### src/rtl/arbiter_puf_engine.sv
// Sequencer for an external arbiter-PUF delay chain. Each response bit comes from its own
// LFSR-generated challenge, evaluated VOTES times and majority-voted.
module arbiter_puf_engine #(
  parameter int                  C_LENGTH      = 16,
  parameter int                  RESP_BITS     = 8,
  parameter int                  VOTES         = 5,
  parameter int                  LOW_CYCLES    = 2,
  parameter int                  SETTLE_CYCLES = 4,
  parameter logic [C_LENGTH-1:0] TAPS          = 16'hB400
) (
  input  logic                           clk,
  input  logic                           rst_n,
  input  logic                           start,
  input  logic [C_LENGTH-1:0]            seed,
  output logic                           busy,
  output logic                           puf_launch,
  output logic [C_LENGTH-1:0]            puf_challenge,
  input  logic                           puf_result,
  output logic                           resp_valid,
  input  logic                           resp_ready,
  output logic [RESP_BITS-1:0]           resp_data,
  output logic [$clog2(RESP_BITS+1)-1:0] resp_unstable
);

  localparam int ONES_W = $clog2(VOTES + 1);
  localparam int BIT_W  = (RESP_BITS > 1) ? $clog2(RESP_BITS) : 1;
  localparam int PH_MAX = (LOW_CYCLES > SETTLE_CYCLES) ? LOW_CYCLES : SETTLE_CYCLES;
  localparam int PH_W   = $clog2(PH_MAX + 1);
  localparam int UNST_W = $clog2(RESP_BITS + 1);

  if (VOTES < 1 || (VOTES % 2) == 0) begin : g_bad_votes
    $error("VOTES must be odd and at least 1");
  end
  if (LOW_CYCLES < 1) begin : g_bad_low
    $error("LOW_CYCLES must be at least 1");
  end
  if (SETTLE_CYCLES < 3) begin : g_bad_settle
    $error("SETTLE_CYCLES must be at least 3");
  end

  typedef enum logic [2:0] {
    S_IDLE, S_LOAD, S_LOW, S_HIGH, S_VOTE, S_DONE
  } state_t;

  state_t                state_q, state_d;
  logic [C_LENGTH-1:0]   seed_q, seed_d;
  logic [C_LENGTH-1:0]   chal_q, chal_d;
  logic                  sync1_q, sync2_q;
  logic [PH_W-1:0]       phase_q, phase_d;
  logic [ONES_W-1:0]     vote_q, vote_d;
  logic [ONES_W-1:0]     ones_q, ones_d;
  logic [BIT_W-1:0]      bit_q, bit_d;
  logic [RESP_BITS-1:0]  data_q, data_d;
  logic [UNST_W-1:0]     unst_q, unst_d;

  function automatic logic [C_LENGTH-1:0] lfsr_step(input logic [C_LENGTH-1:0] c);
    lfsr_step = c[0] ? ((c >> 1) ^ TAPS) : (c >> 1);
  endfunction

  always_comb begin
    // NOTE: every next-state value defaults to its register so no path can infer a latch.
    state_d = state_q;
    seed_d  = seed_q;
    chal_d  = chal_q;
    phase_d = phase_q;
    vote_d  = vote_q;
    ones_d  = ones_q;
    bit_d   = bit_q;
    data_d  = data_q;
    unst_d  = unst_q;
    case (state_q)
      S_IDLE: begin
        if (start) begin
          seed_d  = (seed == '0) ? C_LENGTH'(1) : seed;
          state_d = S_LOAD;
        end
      end
      S_LOAD: begin
        chal_d  = seed_q;
        phase_d = '0;
        vote_d  = '0;
        ones_d  = '0;
        bit_d   = '0;
        data_d  = '0;
        unst_d  = '0;
        state_d = S_LOW;
      end
      S_LOW: begin
        if (phase_q == PH_W'(LOW_CYCLES - 1)) begin
          phase_d = '0;
          state_d = S_HIGH;
        end else begin
          phase_d = phase_q + 1'b1;
        end
      end
      S_HIGH: begin
        if (phase_q == PH_W'(SETTLE_CYCLES - 1)) begin
          phase_d = '0;
          ones_d  = ones_q + ONES_W'(sync2_q);
          if (vote_q == ONES_W'(VOTES - 1)) begin
            vote_d  = '0;
            state_d = S_VOTE;
          end else begin
            vote_d  = vote_q + 1'b1;
            state_d = S_LOW;
          end
        end else begin
          phase_d = phase_q + 1'b1;
        end
      end
      S_VOTE: begin
        data_d[bit_q] = (ones_q > ONES_W'(VOTES / 2));
        if (ones_q != '0 && ones_q != ONES_W'(VOTES)) begin
          unst_d = unst_q + 1'b1;
        end
        ones_d = '0;
        // Challenge only moves here, while the launch line is low.
        chal_d = lfsr_step(chal_q);
        if (bit_q < BIT_W'(RESP_BITS - 1)) begin
          bit_d   = bit_q + 1'b1;
          state_d = S_LOW;
        end else begin
          state_d = S_DONE;
        end
      end
      S_DONE: begin
        if (resp_ready) state_d = S_IDLE;
      end
      default: state_d = S_IDLE;
    endcase
  end

  always_ff @(posedge clk or negedge rst_n) begin
    if (!rst_n) begin
      state_q <= S_IDLE;
      seed_q  <= '0;
      chal_q  <= '0;
      sync1_q <= 1'b0;
      sync2_q <= 1'b0;
      phase_q <= '0;
      vote_q  <= '0;
      ones_q  <= '0;
      bit_q   <= '0;
      data_q  <= '0;
      unst_q  <= '0;
    end else begin
      // NOTE: non-blocking assignments so all registers update from the same pre-edge values.
      state_q <= state_d;
      seed_q  <= seed_d;
      chal_q  <= chal_d;
      sync1_q <= puf_result;
      sync2_q <= sync1_q;
      phase_q <= phase_d;
      vote_q  <= vote_d;
      ones_q  <= ones_d;
      bit_q   <= bit_d;
      data_q  <= data_d;
      unst_q  <= unst_d;
    end
  end

  assign busy          = (state_q != S_IDLE);
  assign puf_launch    = (state_q == S_HIGH);
  assign resp_valid    = (state_q == S_DONE);
  assign puf_challenge = chal_q;
  assign resp_data     = data_q;
  assign resp_unstable = unst_q;

endmodule

### config.mk
export PLATFORM = ihp-sg13g2
export DESIGN_NAME = arbiter_puf_engine
export DESIGN_NICKNAME = d
export VERILOG_FILES = /design/src/rtl/arbiter_puf_engine.sv
export SDC_FILE = /design/constraint.sdc
export NUM_CORES = 1
export LEC_CHECK = 0
export BUFFER_PORTS_ARGS = -buffer_cell sg13g2_buf_2
export CAP_MARGIN = 10
export CORE_UTILIZATION = 60
export CTS_CLUSTER_DIAMETER = 200
export DETAILED_ROUTE_END_ITERATION = 12
export PLACE_DENSITY_LB_ADDON = 0.15
export SLEW_MARGIN = 20
export SYNTH_ARGS = -nofsm -noshare
export SYNTH_HDL_FRONTEND = slang
export SYNTH_SLANG_ARGS = --single-unit
### constraint.sdc
create_clock -name clk -period 2 [get_ports clk]
set_clock_uncertainty 0.1 [all_clocks]
set_input_delay 0.3 -clock clk [delete_from_list [all_inputs] [get_ports clk]]
set_output_delay 0.3 -clock clk [all_outputs]
set_load 0.05 [all_outputs]
==> results of run 1 <==
metal layers:
metal	track usage (%)	part of all wire [%]	vias up
Metal4	0.0272	2.1	2
Metal5	0	0.042	-
Metal1	-	-	1216
Metal2	21.0	56	1045
Metal3	11.8	42	50
logic make-up (layout without fill, tap and decap cells):
family | count (synthesis) | after routing | share of synthesized area [%]
and+or+nand+nor | 90 | 90 | 15.3
DFF | 61 | 61 | 53.3
AOI/OAI and AO/OA | 49 | 49 | 8.63
muxes | 46 | 46 | 14.9
buffers and inverters | 32 | 115 | 6.37
xor gates and xnor gates | 6 | 6 | 1.55
stage by stage:
step                      hold slack, ns  instance area [sq um]  cells
after detailed placement          0.0868                   6000    346
final                             0.0726                   6420    367
after CTS                         0.0603                   6420    367
after floorplan                   0.0836                   5610    284
after global placement            0.0841                   6000    346
after global routing              0.0466                   6420    367
worst max-delay path: stages (launching register included):
cell and delay, ns:
dfrbpq_1 0.27, buf_1 0.19, nand3b_1 0.20, inv_1 0.10
buf_2 0.17
path summary, 6_finish.rpt:
kind,startpoint,endpoint,cells after the start
worst max-delay path,state_q[1]$_DFFE_PN0P_,puf_launch,4
worst min-delay path,seed[11],seed_q[11]$_DFFE_PN0P_,2
worst max register to register,state_q[2]$_DFFE_PN0P_,puf_challenge[15]$_DFFE_PN0P_,6
worst min register to register,sync1_q$_DFF_PN0_,sync2_q$_DFF_PN0_,0
max in group asynchronous,rst_n,resp_unstable[0]$_DFFE_PN0P_,3
min in group asynchronous,rst_n,puf_challenge[0]$_DFFE_PN0P_,1
placed cells by master, fill, tap and decap left out, types with 2 or more instances in the layout:
cell	count
mux2_1	46
and3_1	2
nand4_1	5
xnor2_1	3
nor3_1	6
nand3_1	14
a22oi_1	10
nand2b_2	2
nor2b_1	13
o21ai_1	24
buf_2	52
nand3b_1	3
nor2_1	10
xor2_1	3
buf_1	23
dfrbpq_1	61
nand2_1	10
nor2_2	2
inv_1	21
a21o_1	3
nor4_1	6
buf_8	16
a21oi_1	10
or2_1	4
a221oi_1	2
nand2b_1	5
nor2b_2	2
flip-flops by register name, indices dropped and copies added (netlist names):
signal	cells
sync2_q	1
ones_q	3
vote_q	3
bit_q	3
sync1_q	1
puf_challenge	16
state_q	3
seed_q	16
resp_unstable	4
phase_q	3
resp_data	8
cell type report:
class                      count  area, sq um
fill                         421         2650
clock inverter                 3         16.3
sequential                    61         2990
inverter                      19          105
multi-input combinational    191         2270
timing repair buffer          76          655
clock buffer                  17          392
power by group through the flow:
stage	clock network (mW)	logic, mW	registers [mW]
after floorplan	0	0.751	2.57
final	0.940	1.17	2.41
after global placement	0	1.14	2.42
after CTS	0.954	1.18	2.42
after global routing	1.00	1.28	2.46
after detailed placement	0	1.17	2.43
timing repair:
item	4_1_cts	5_1_grt
hold buffers	1	0
resized for setup	0	0
endpoints found under the hold margin	1	0
==> flow_summary.json, run 1 <==
{
  "rsz0062_at_grt": "no",
  "cts.htree.levels": 4,
  "cts_tree": "done",
  "path_max_fanout": 8,
  "totalPowerFinal_mw": 4.53,
  "cts_buffers": 17,
  "hp-class": "in -> reg",
  "sw_frac_of_total_pct": 27.5,
  "grt.total_usage_pct": 7.93,
  "final_antenna_net_count": 0,
  "place_ws_ns": 0.602,
  "cts_sinks": 61,
  "wire_per_inst_um": 25.7,
  "synth-seq-cells": 61,
  "ys_seq_area_share_pct": 53.3,
  "post-route-period-util_pct": 82.7,
  "routed_wl_mm": 9.45,
  "p_clk_share_pct": 20.8,
  "n_antenna_cell": 0,
  "synth_area_leaders": "dfrbpq_1 (53%), mux2_1 (15%), o21ai_1 (3.9%), buf_8 (3.8%), nand3_1 (2.3%)",
  "yosysTopAreaCell": "dfrbpq_1",
  "syn-num-nets": 305,
  "fp.dieArea_sq_mm": 0.0173,
  "final_util_pct": 70.8,
  "setup-tns-final_ns": 0,
  "synth_top_area_share_pct": 53.3,
  "drv_cap": 0,
  "r2r_slack_ns": 0.58,
  "grt_pass1_vias": 2394,
  "dpl.hpwl_mm": 7.30,
  "fin_crit_ns": 1.65,
  "core-area_sq_mm": 0.00907,
  "tap_cells": 0,
  "power_density_mw_per_mm2": 705,
  "slew_violations": 0,
  "first_pass_iters": 5,
  "synthFlopType": "dfrbpq_1",
  "startpoint_type": "register",
  "initial_core_util_pct": 61.9,
  "grt_pass1_wl_mm": 15.5,
  "yosysWarnings": 1,
  "ir_drop_mv": 7.24,
  "nets": 387,
  "io_buffers": 51,
  "setup_viol": 0,
  "ios": 52,
  "yosysMostFrequentCell": "dfrbpq_1",
  "rows": 25,
  "power_frac_seq_pct": 53.3,
  "synthTopCellsByCount": "dfrbpq_1 (61), mux2_1 (46), o21ai_1 (24), inv_1 (18), nand3_1 (14)",
  "dieHeight_um": 132,
  "metal2_length_mm": 5.25,
  "drt_iter0_markers": 174,
  "grt_overflow": 0,
  "antenna_found_initial": 0,
  "endpoint_kind": "output port",
  "drv_fanout": 1,
  "gp_congestion": 0.492,
  "hold_viol": 0,
  "via_per_inst": 6.30,
  "status": "finished, violations left",
  "combPwrFrac_pct": 25.9,
  "route.metal3.wl_mm": 3.99,
  "crit_arrival_ns": 1.25,
  "crit_type": "reg -> out",
  "p_leak_nw": 208,
  "worst-slew-pin-transition_ns": 0.282,
  "syn_inst": 284,
  "p_int_mw": 3.28,
  "wl_metal4_um": 201,
  "power.switching_mw": 1.24,
  "slew_headroom_pct": 88.8,
  "critical_path_required_ns": 1.60,
  "clkLatencyLatePin_ns": 0.33,
  "cts_root_buf": "buf_4",
  "cts_setup_buffers": 0,
  "route.detailed.drc": 0,
  "grt_max_degree": 17,
  "synth.avg_cell_area_sq_um": 19.8,
  "vias": 2313,
  "syn_to_final_growth_pct": 14.5,
  "ys_types": 35,
  "path_clk_slew_ns": 0.03,
  "violations": "fanout limit",
  "clockBufferDepth": 2,
  "fmax_mhz": 605,
  "drive_above_1_share_pct": 21.5,
  "fp.dieW_um": 132,
  "setup_slack_ns": 0.346,
  "synth.cell_area_sq_mm": 0.00561
}
(Power assumes the default switching activity.)
==> run 2: changes to the inputs <==
CORE_UTILIZATION = 51   (was 60)
clock period = 1.5 ns   (was 2 ns; I/O delays follow)
==> flow_summary.json, run 2 (synthesis gave the netlist of run 1 again) <==
{
  "status": "finished, violations left",
  "violations": "fanout limit",
  "route.metal3.wl_mm": 4.09,
  "drt_iter0_markers": 129,
  "ios": 52,
  "grt_overflow": 0,
  "drive_above_1_share_pct": 22.8,
  "cts_root_buf": "buf_4",
  "crit_type": "reg -> out",
  "dpl.hpwl_mm": 7.32,
  "grt_max_degree": 17,
  "power_density_mw_per_mm2": 903,
  "final_common_cell": "dfrbpq_1",
  "stdcell_area_sq_mm": 0.00674,
  "cts_buffers": 17,
  "ir_drop_mv": 7.34,
  "fin_crit_ns": 1.38,
  "cts.htree.levels": 4,
  "antenna_found_initial": 0,
  "slew_headroom_pct": 90.4,
  "n_antenna_cell": 0,
  "hold_viol": 0,
  "tap_cells": 0,
  "sw_frac_of_total_pct": 27.2,
  "hp-class": "in -> reg",
  "endpoint_kind": "output port",
  "via_per_inst": 6.06,
  "first_pass_iters": 4,
  "vias": 2338,
  "worst-slew-pin-transition_ns": 0.240,
  "path_clk_slew_ns": 0.03,
  "rows": 27,
  "initial_core_util_pct": 52.5,
  "drv_cap": 0,
  "power_frac_seq_pct": 52.5,
  "rsz0062_at_grt": "no",
  "dieHeight_um": 140,
  "post-route-period-util_pct": 92.2,
  "slew_violations": 0,
  "route.detailed.drc": 0,
  "fp.dieW_um": 140,
  "cts_sinks": 61,
  "cts_tree": "done",
  "grt.total_usage_pct": 7.29,
  "drv_fanout": 1,
  "final_antenna_net_count": 0,
  "fmax_mhz": 723,
  "critical_path_required_ns": 1.17,
  "p_clk_share_pct": 20.7,
  "metal2_length_mm": 5.63,
  "nets": 406,
  "layout_common_cells": "dfrbpq_1 (61), buf_2 (57), mux2_1 (46), o21ai_1 (24), inv_1 (21)",
  "syn_to_final_growth_pct": 20.2,
  "path_max_fanout": 8,
  "grt_pass1_wl_mm": 15.8,
  "grt_pass1_vias": 2507,
  "top_layer_used": "Metal4",
  "core-area_sq_mm": 0.0107,
  "io_buffers": 51,
  "setup_viol": 0,
  "clockBufferDepth": 2,
  "place_area_sq_mm": 0.00606,
  "clkLatencyLatePin_ns": 0.33,
  "fp.dieArea_sq_mm": 0.0196,
  "power.switching_mw": 1.65,
  "wire_per_inst_um": 25.5,
  "gp_congestion": 0.461,
  "routed_wl_mm": 9.85,
  "setup-tns-final_ns": 0,
  "startpoint_type": "register",
  "wl_metal4_um": 130,
  "p_leak_nw": 296,
  "crit_arrival_ns": 1.06,
  "combPwrFrac_pct": 26.8,
  "p_int_mw": 4.44
}
[run 2: changes by cell type in the layout (fill, tap and decap cells not counted)]
cell,before,now
buf_2,52,57
buf_8,16,17
buf_1,23,18
buf_4,1,4
dlygate4sd3_1,1,16
[run 2: final cells by class]
cell class	instances	area, sq um
Multi-Input combinational cell	191	2270
Clock buffer	17	392
Fill cell	521	3940
Clock inverter	3	16.3
Timing Repair Buffer	95	976
Sequential cell	61	2990
Inverter	19	105
[run 2: through the flow]
stage	hold WS, ns	setup slack, ns	instances	total power [mW]	utilization, %
after floorplan	0.0836	0.395	284	4.43	-
after global placement	0.0856	0.297	349	4.79	56.7
after detailed placement	0.0883	0.226	349	4.81	56.7
after CTS	0.00155	0.0454	383	6.11	62.6
after global routing	0.0170	0.0176	386	6.39	63.1
final	0.0221	0.117	386	6.09	63.1
[run 2: power by group through the flow]
stage          Clock, mW  Sequential [mW]  Combinational [mW]
2_1_floorplan          0             3.43                1.00
3_3_place_gp           0             3.21                1.57
3_5_place_dp           0             3.22                1.59
4_1_cts             1.28             3.20                1.63
5_1_grt             1.35             3.25                1.79
6_report            1.26             3.20                1.63
[run 2: timing repair]
action	in CTS	in global routing
pin swaps	1	0
hold buffers	13	3
gates resized for setup	1	3
setup buffers	1	0
endpoints found under the setup margin	1	1
hold endpoints to repair	13	3
[run 2: worst paths after layout]
check                                       startpoint                      endpoint  slack (ns)  cells past startpoint
max in group asynchronous                        rst_n         seed_q[7]$_DFFE_PN0P_        0.85                      3
worst min register to register       sync1_q$_DFF_PN0_             sync2_q$_DFF_PN0_        0.09                      0
worst max-delay path            state_q[0]$_DFFE_PN0P_                    puf_launch        0.12                      4
worst max register to register  state_q[2]$_DFFE_PN0P_  puf_challenge[0]$_DFFE_PN0P_        0.22                      5
worst min-delay path                        resp_ready        state_q[2]$_DFFE_PN0P_        0.02                      3
min in group asynchronous                        rst_n  puf_challenge[4]$_DFFE_PN0P_        0.04                      1
[run 2: critical path, cell delays in order (launching register included)]
cell	delay [ns]
dfrbpq_1	0.23
buf_2	0.15
nand3b_1	0.12
inv_1	0.09
buf_4	0.14
[run 2: routing by layer]
metal / GRT usage, % / up-vias
Metal1: - / 1264
Metal2: 18.9 / 1054
Metal3: 11.1 / 20
Metal4: 0.119 / 0
Metal5: 0 / -
==> run 3: changes to the inputs <==
GPL_TIMING_DRIVEN = 0   (was unset)
==> flow_summary.json, run 3 (synthesis gave the netlist of run 1 again) <==
{
  "nFillCells": 509,
  "grt_overflow": 0,
  "hold_viol": 0,
  "drv_fanout": 1,
  "crit_arrival_ns": 1.08,
  "clkLatencyLatePin_ns": 0.33,
  "hold_start": "resp_ready",
  "worst-slew-pin-transition_ns": 0.274,
  "first_pass_iters": 5,
  "status": "finished, violations left",
  "power_density_mw_per_mm2": 898,
  "tap_cells": 0,
  "dieHeight_um": 140,
  "final_antenna_net_count": 0,
  "setup_viol": 0,
  "wl_metal4_um": 249,
  "crit_type": "reg -> out",
  "violations": "fanout limit",
  "cts_sinks": 61,
  "path_clk_slew_ns": 0.03,
  "endpoint_kind": "output port",
  "stdcell_area_sq_mm": 0.00699,
  "syn_to_final_growth_pct": 24.6,
  "fp.dieArea_sq_mm": 0.0196,
  "grt_max_degree": 17,
  "rsz0062_at_grt": "no",
  "grt_pass1_wl_mm": 17.0,
  "nets": 416,
  "gp_congestion": 0.461,
  "dpl.hpwl_mm": 7.90,
  "ir_drop_mv": 11.6,
  "holdWs_ns": 0.0469,
  "cts_buffers": 17,
  "final_common_cell": "dfrbpq_1",
  "fin_crit_ns": 1.41,
  "drt_iter0_markers": 131,
  "slew_violations": 0,
  "hp-class": "in -> reg",
  "wire_per_inst_um": 27.3,
  "cts.htree.levels": 4,
  "cts_tree": "done",
  "fp.dieW_um": 140,
  "io_buffers": 51,
  "core-area_sq_mm": 0.0107,
  "post-route-period-util_pct": 93.7,
  "route.metal3.wl_mm": 4.48,
  "grt.total_usage_pct": 7.94,
  "final_util_pct": 65.5,
  "vias": 2464,
  "slew_headroom_pct": 89.1,
  "startpoint_type": "register",
  "path_max_fanout": 8,
  "fmax_mhz": 712,
  "clockBufferDepth": 2,
  "place_area_sq_mm": 0.00623,
  "route.detailed.drc": 0,
  "layout_common_cells": "dfrbpq_1 (59), buf_2 (56), mux2_1 (46), buf_8 (26), o21ai_1 (24)",
  "critical_path_required_ns": 1.17,
  "timing.rr.start": "state_q[0]$_DFFE_PN0P_",
  "grt_pass1_vias": 2543,
  "via_per_inst": 6.22,
  "drv_cap": 0,
  "antenna_found_initial": 0,
  "ios": 52,
  "drive_above_1_share_pct": 25.5,
  "initial_core_util_pct": 52.5,
  "p_leak_nw": 286,
  "setup-tns-final_ns": 0,
  "rows": 27,
  "routed_wl_mm": 10.8,
  "n_antenna_cell": 0,
  "cts_root_buf": "buf_4",
  "critPathLaunch": "state_q[1]$_DFFE_PN0P_",
  "metal2_length_mm": 6.08
}
-- run 3: cell count changes in the layout (fill, tap and decap cells not counted), sizes merged --
cell and change:
buf +9, dlygate4sd3 +1
-- run 3: final timing paths --
kind	slack, ns	endpoint	depth (start not counted)
setup / recovery	0.09	puf_launch	5
hold / removal	0.05	state_q[2]$_DFFE_PN0P_	3
setup reg to reg	0.09	puf_challenge[6]$_DFFE_PN0P_	10
hold reg to reg	0.09	sync2_q$_DFF_PN0_	0
max in group asynchronous	0.72	puf_challenge[13]$_DFFE_PN0P_	4
min in group asynchronous	0.12	state_q[1]$_DFFE_PN0P_	2
-- run 3: routing by layer --
metal	share of wire, %	track usage [%]
Metal2	56	20.9
Metal3	41	11.9
Metal4	2.3	0.0475
Metal5	0	0
-- run 3: timing repair --
| action | in CTS | in global routing |
|---|---|---|
| endpoints found under the hold margin | 17 | 0 |
| resized for setup | 8 | 9 |
| pin swaps | 1 | 2 |
| endpoints found under the setup margin | 24 | 9 |
| setup buffers | 2 | 0 |
| hold buffers | 17 | 0 |
-- run 3: where the power goes --
part,total [mW],switching (mW),internal (mW)
Combinational,1.83,0.990,0.838
Sequential,3.19,0.275,2.92
Clock,1.26,0.449,0.808
Total,6.28,1.71,4.56
-- run 3: final cells by class --
cell class	count	area, sq um	share of cell area, %
clock inverters	3	16.3	0.234
plain buffers	13	252	3.61
clock buffers	17	392	5.61
inverters	19	107	1.53
flip-flops and latches	61	2990	42.8
repair buffers	92	965	13.8
multi-input cells	191	2270	32.4
-- run 3: worst max-delay path, cell delays in order (launching register included) --
cell and delay [ns]:
dfrbpq_2 0.22, buf_8 0.09, buf_4 0.11, nand3b_1 0.15
inv_2 0.08, buf_8 0.10
-- run 3: stage by stage --
step / power [mW] / setup WS, ns / cells
finish: 6.28 / 0.0950 / 396
global placement: 4.85 / 0.167 / 335
floorplan: 4.43 / 0.395 / 284
CTS: 6.26 / 0.000446 / 396
global route: 6.58 / 0.0112 / 396
detailed placement: 4.93 / -0.311 / 357
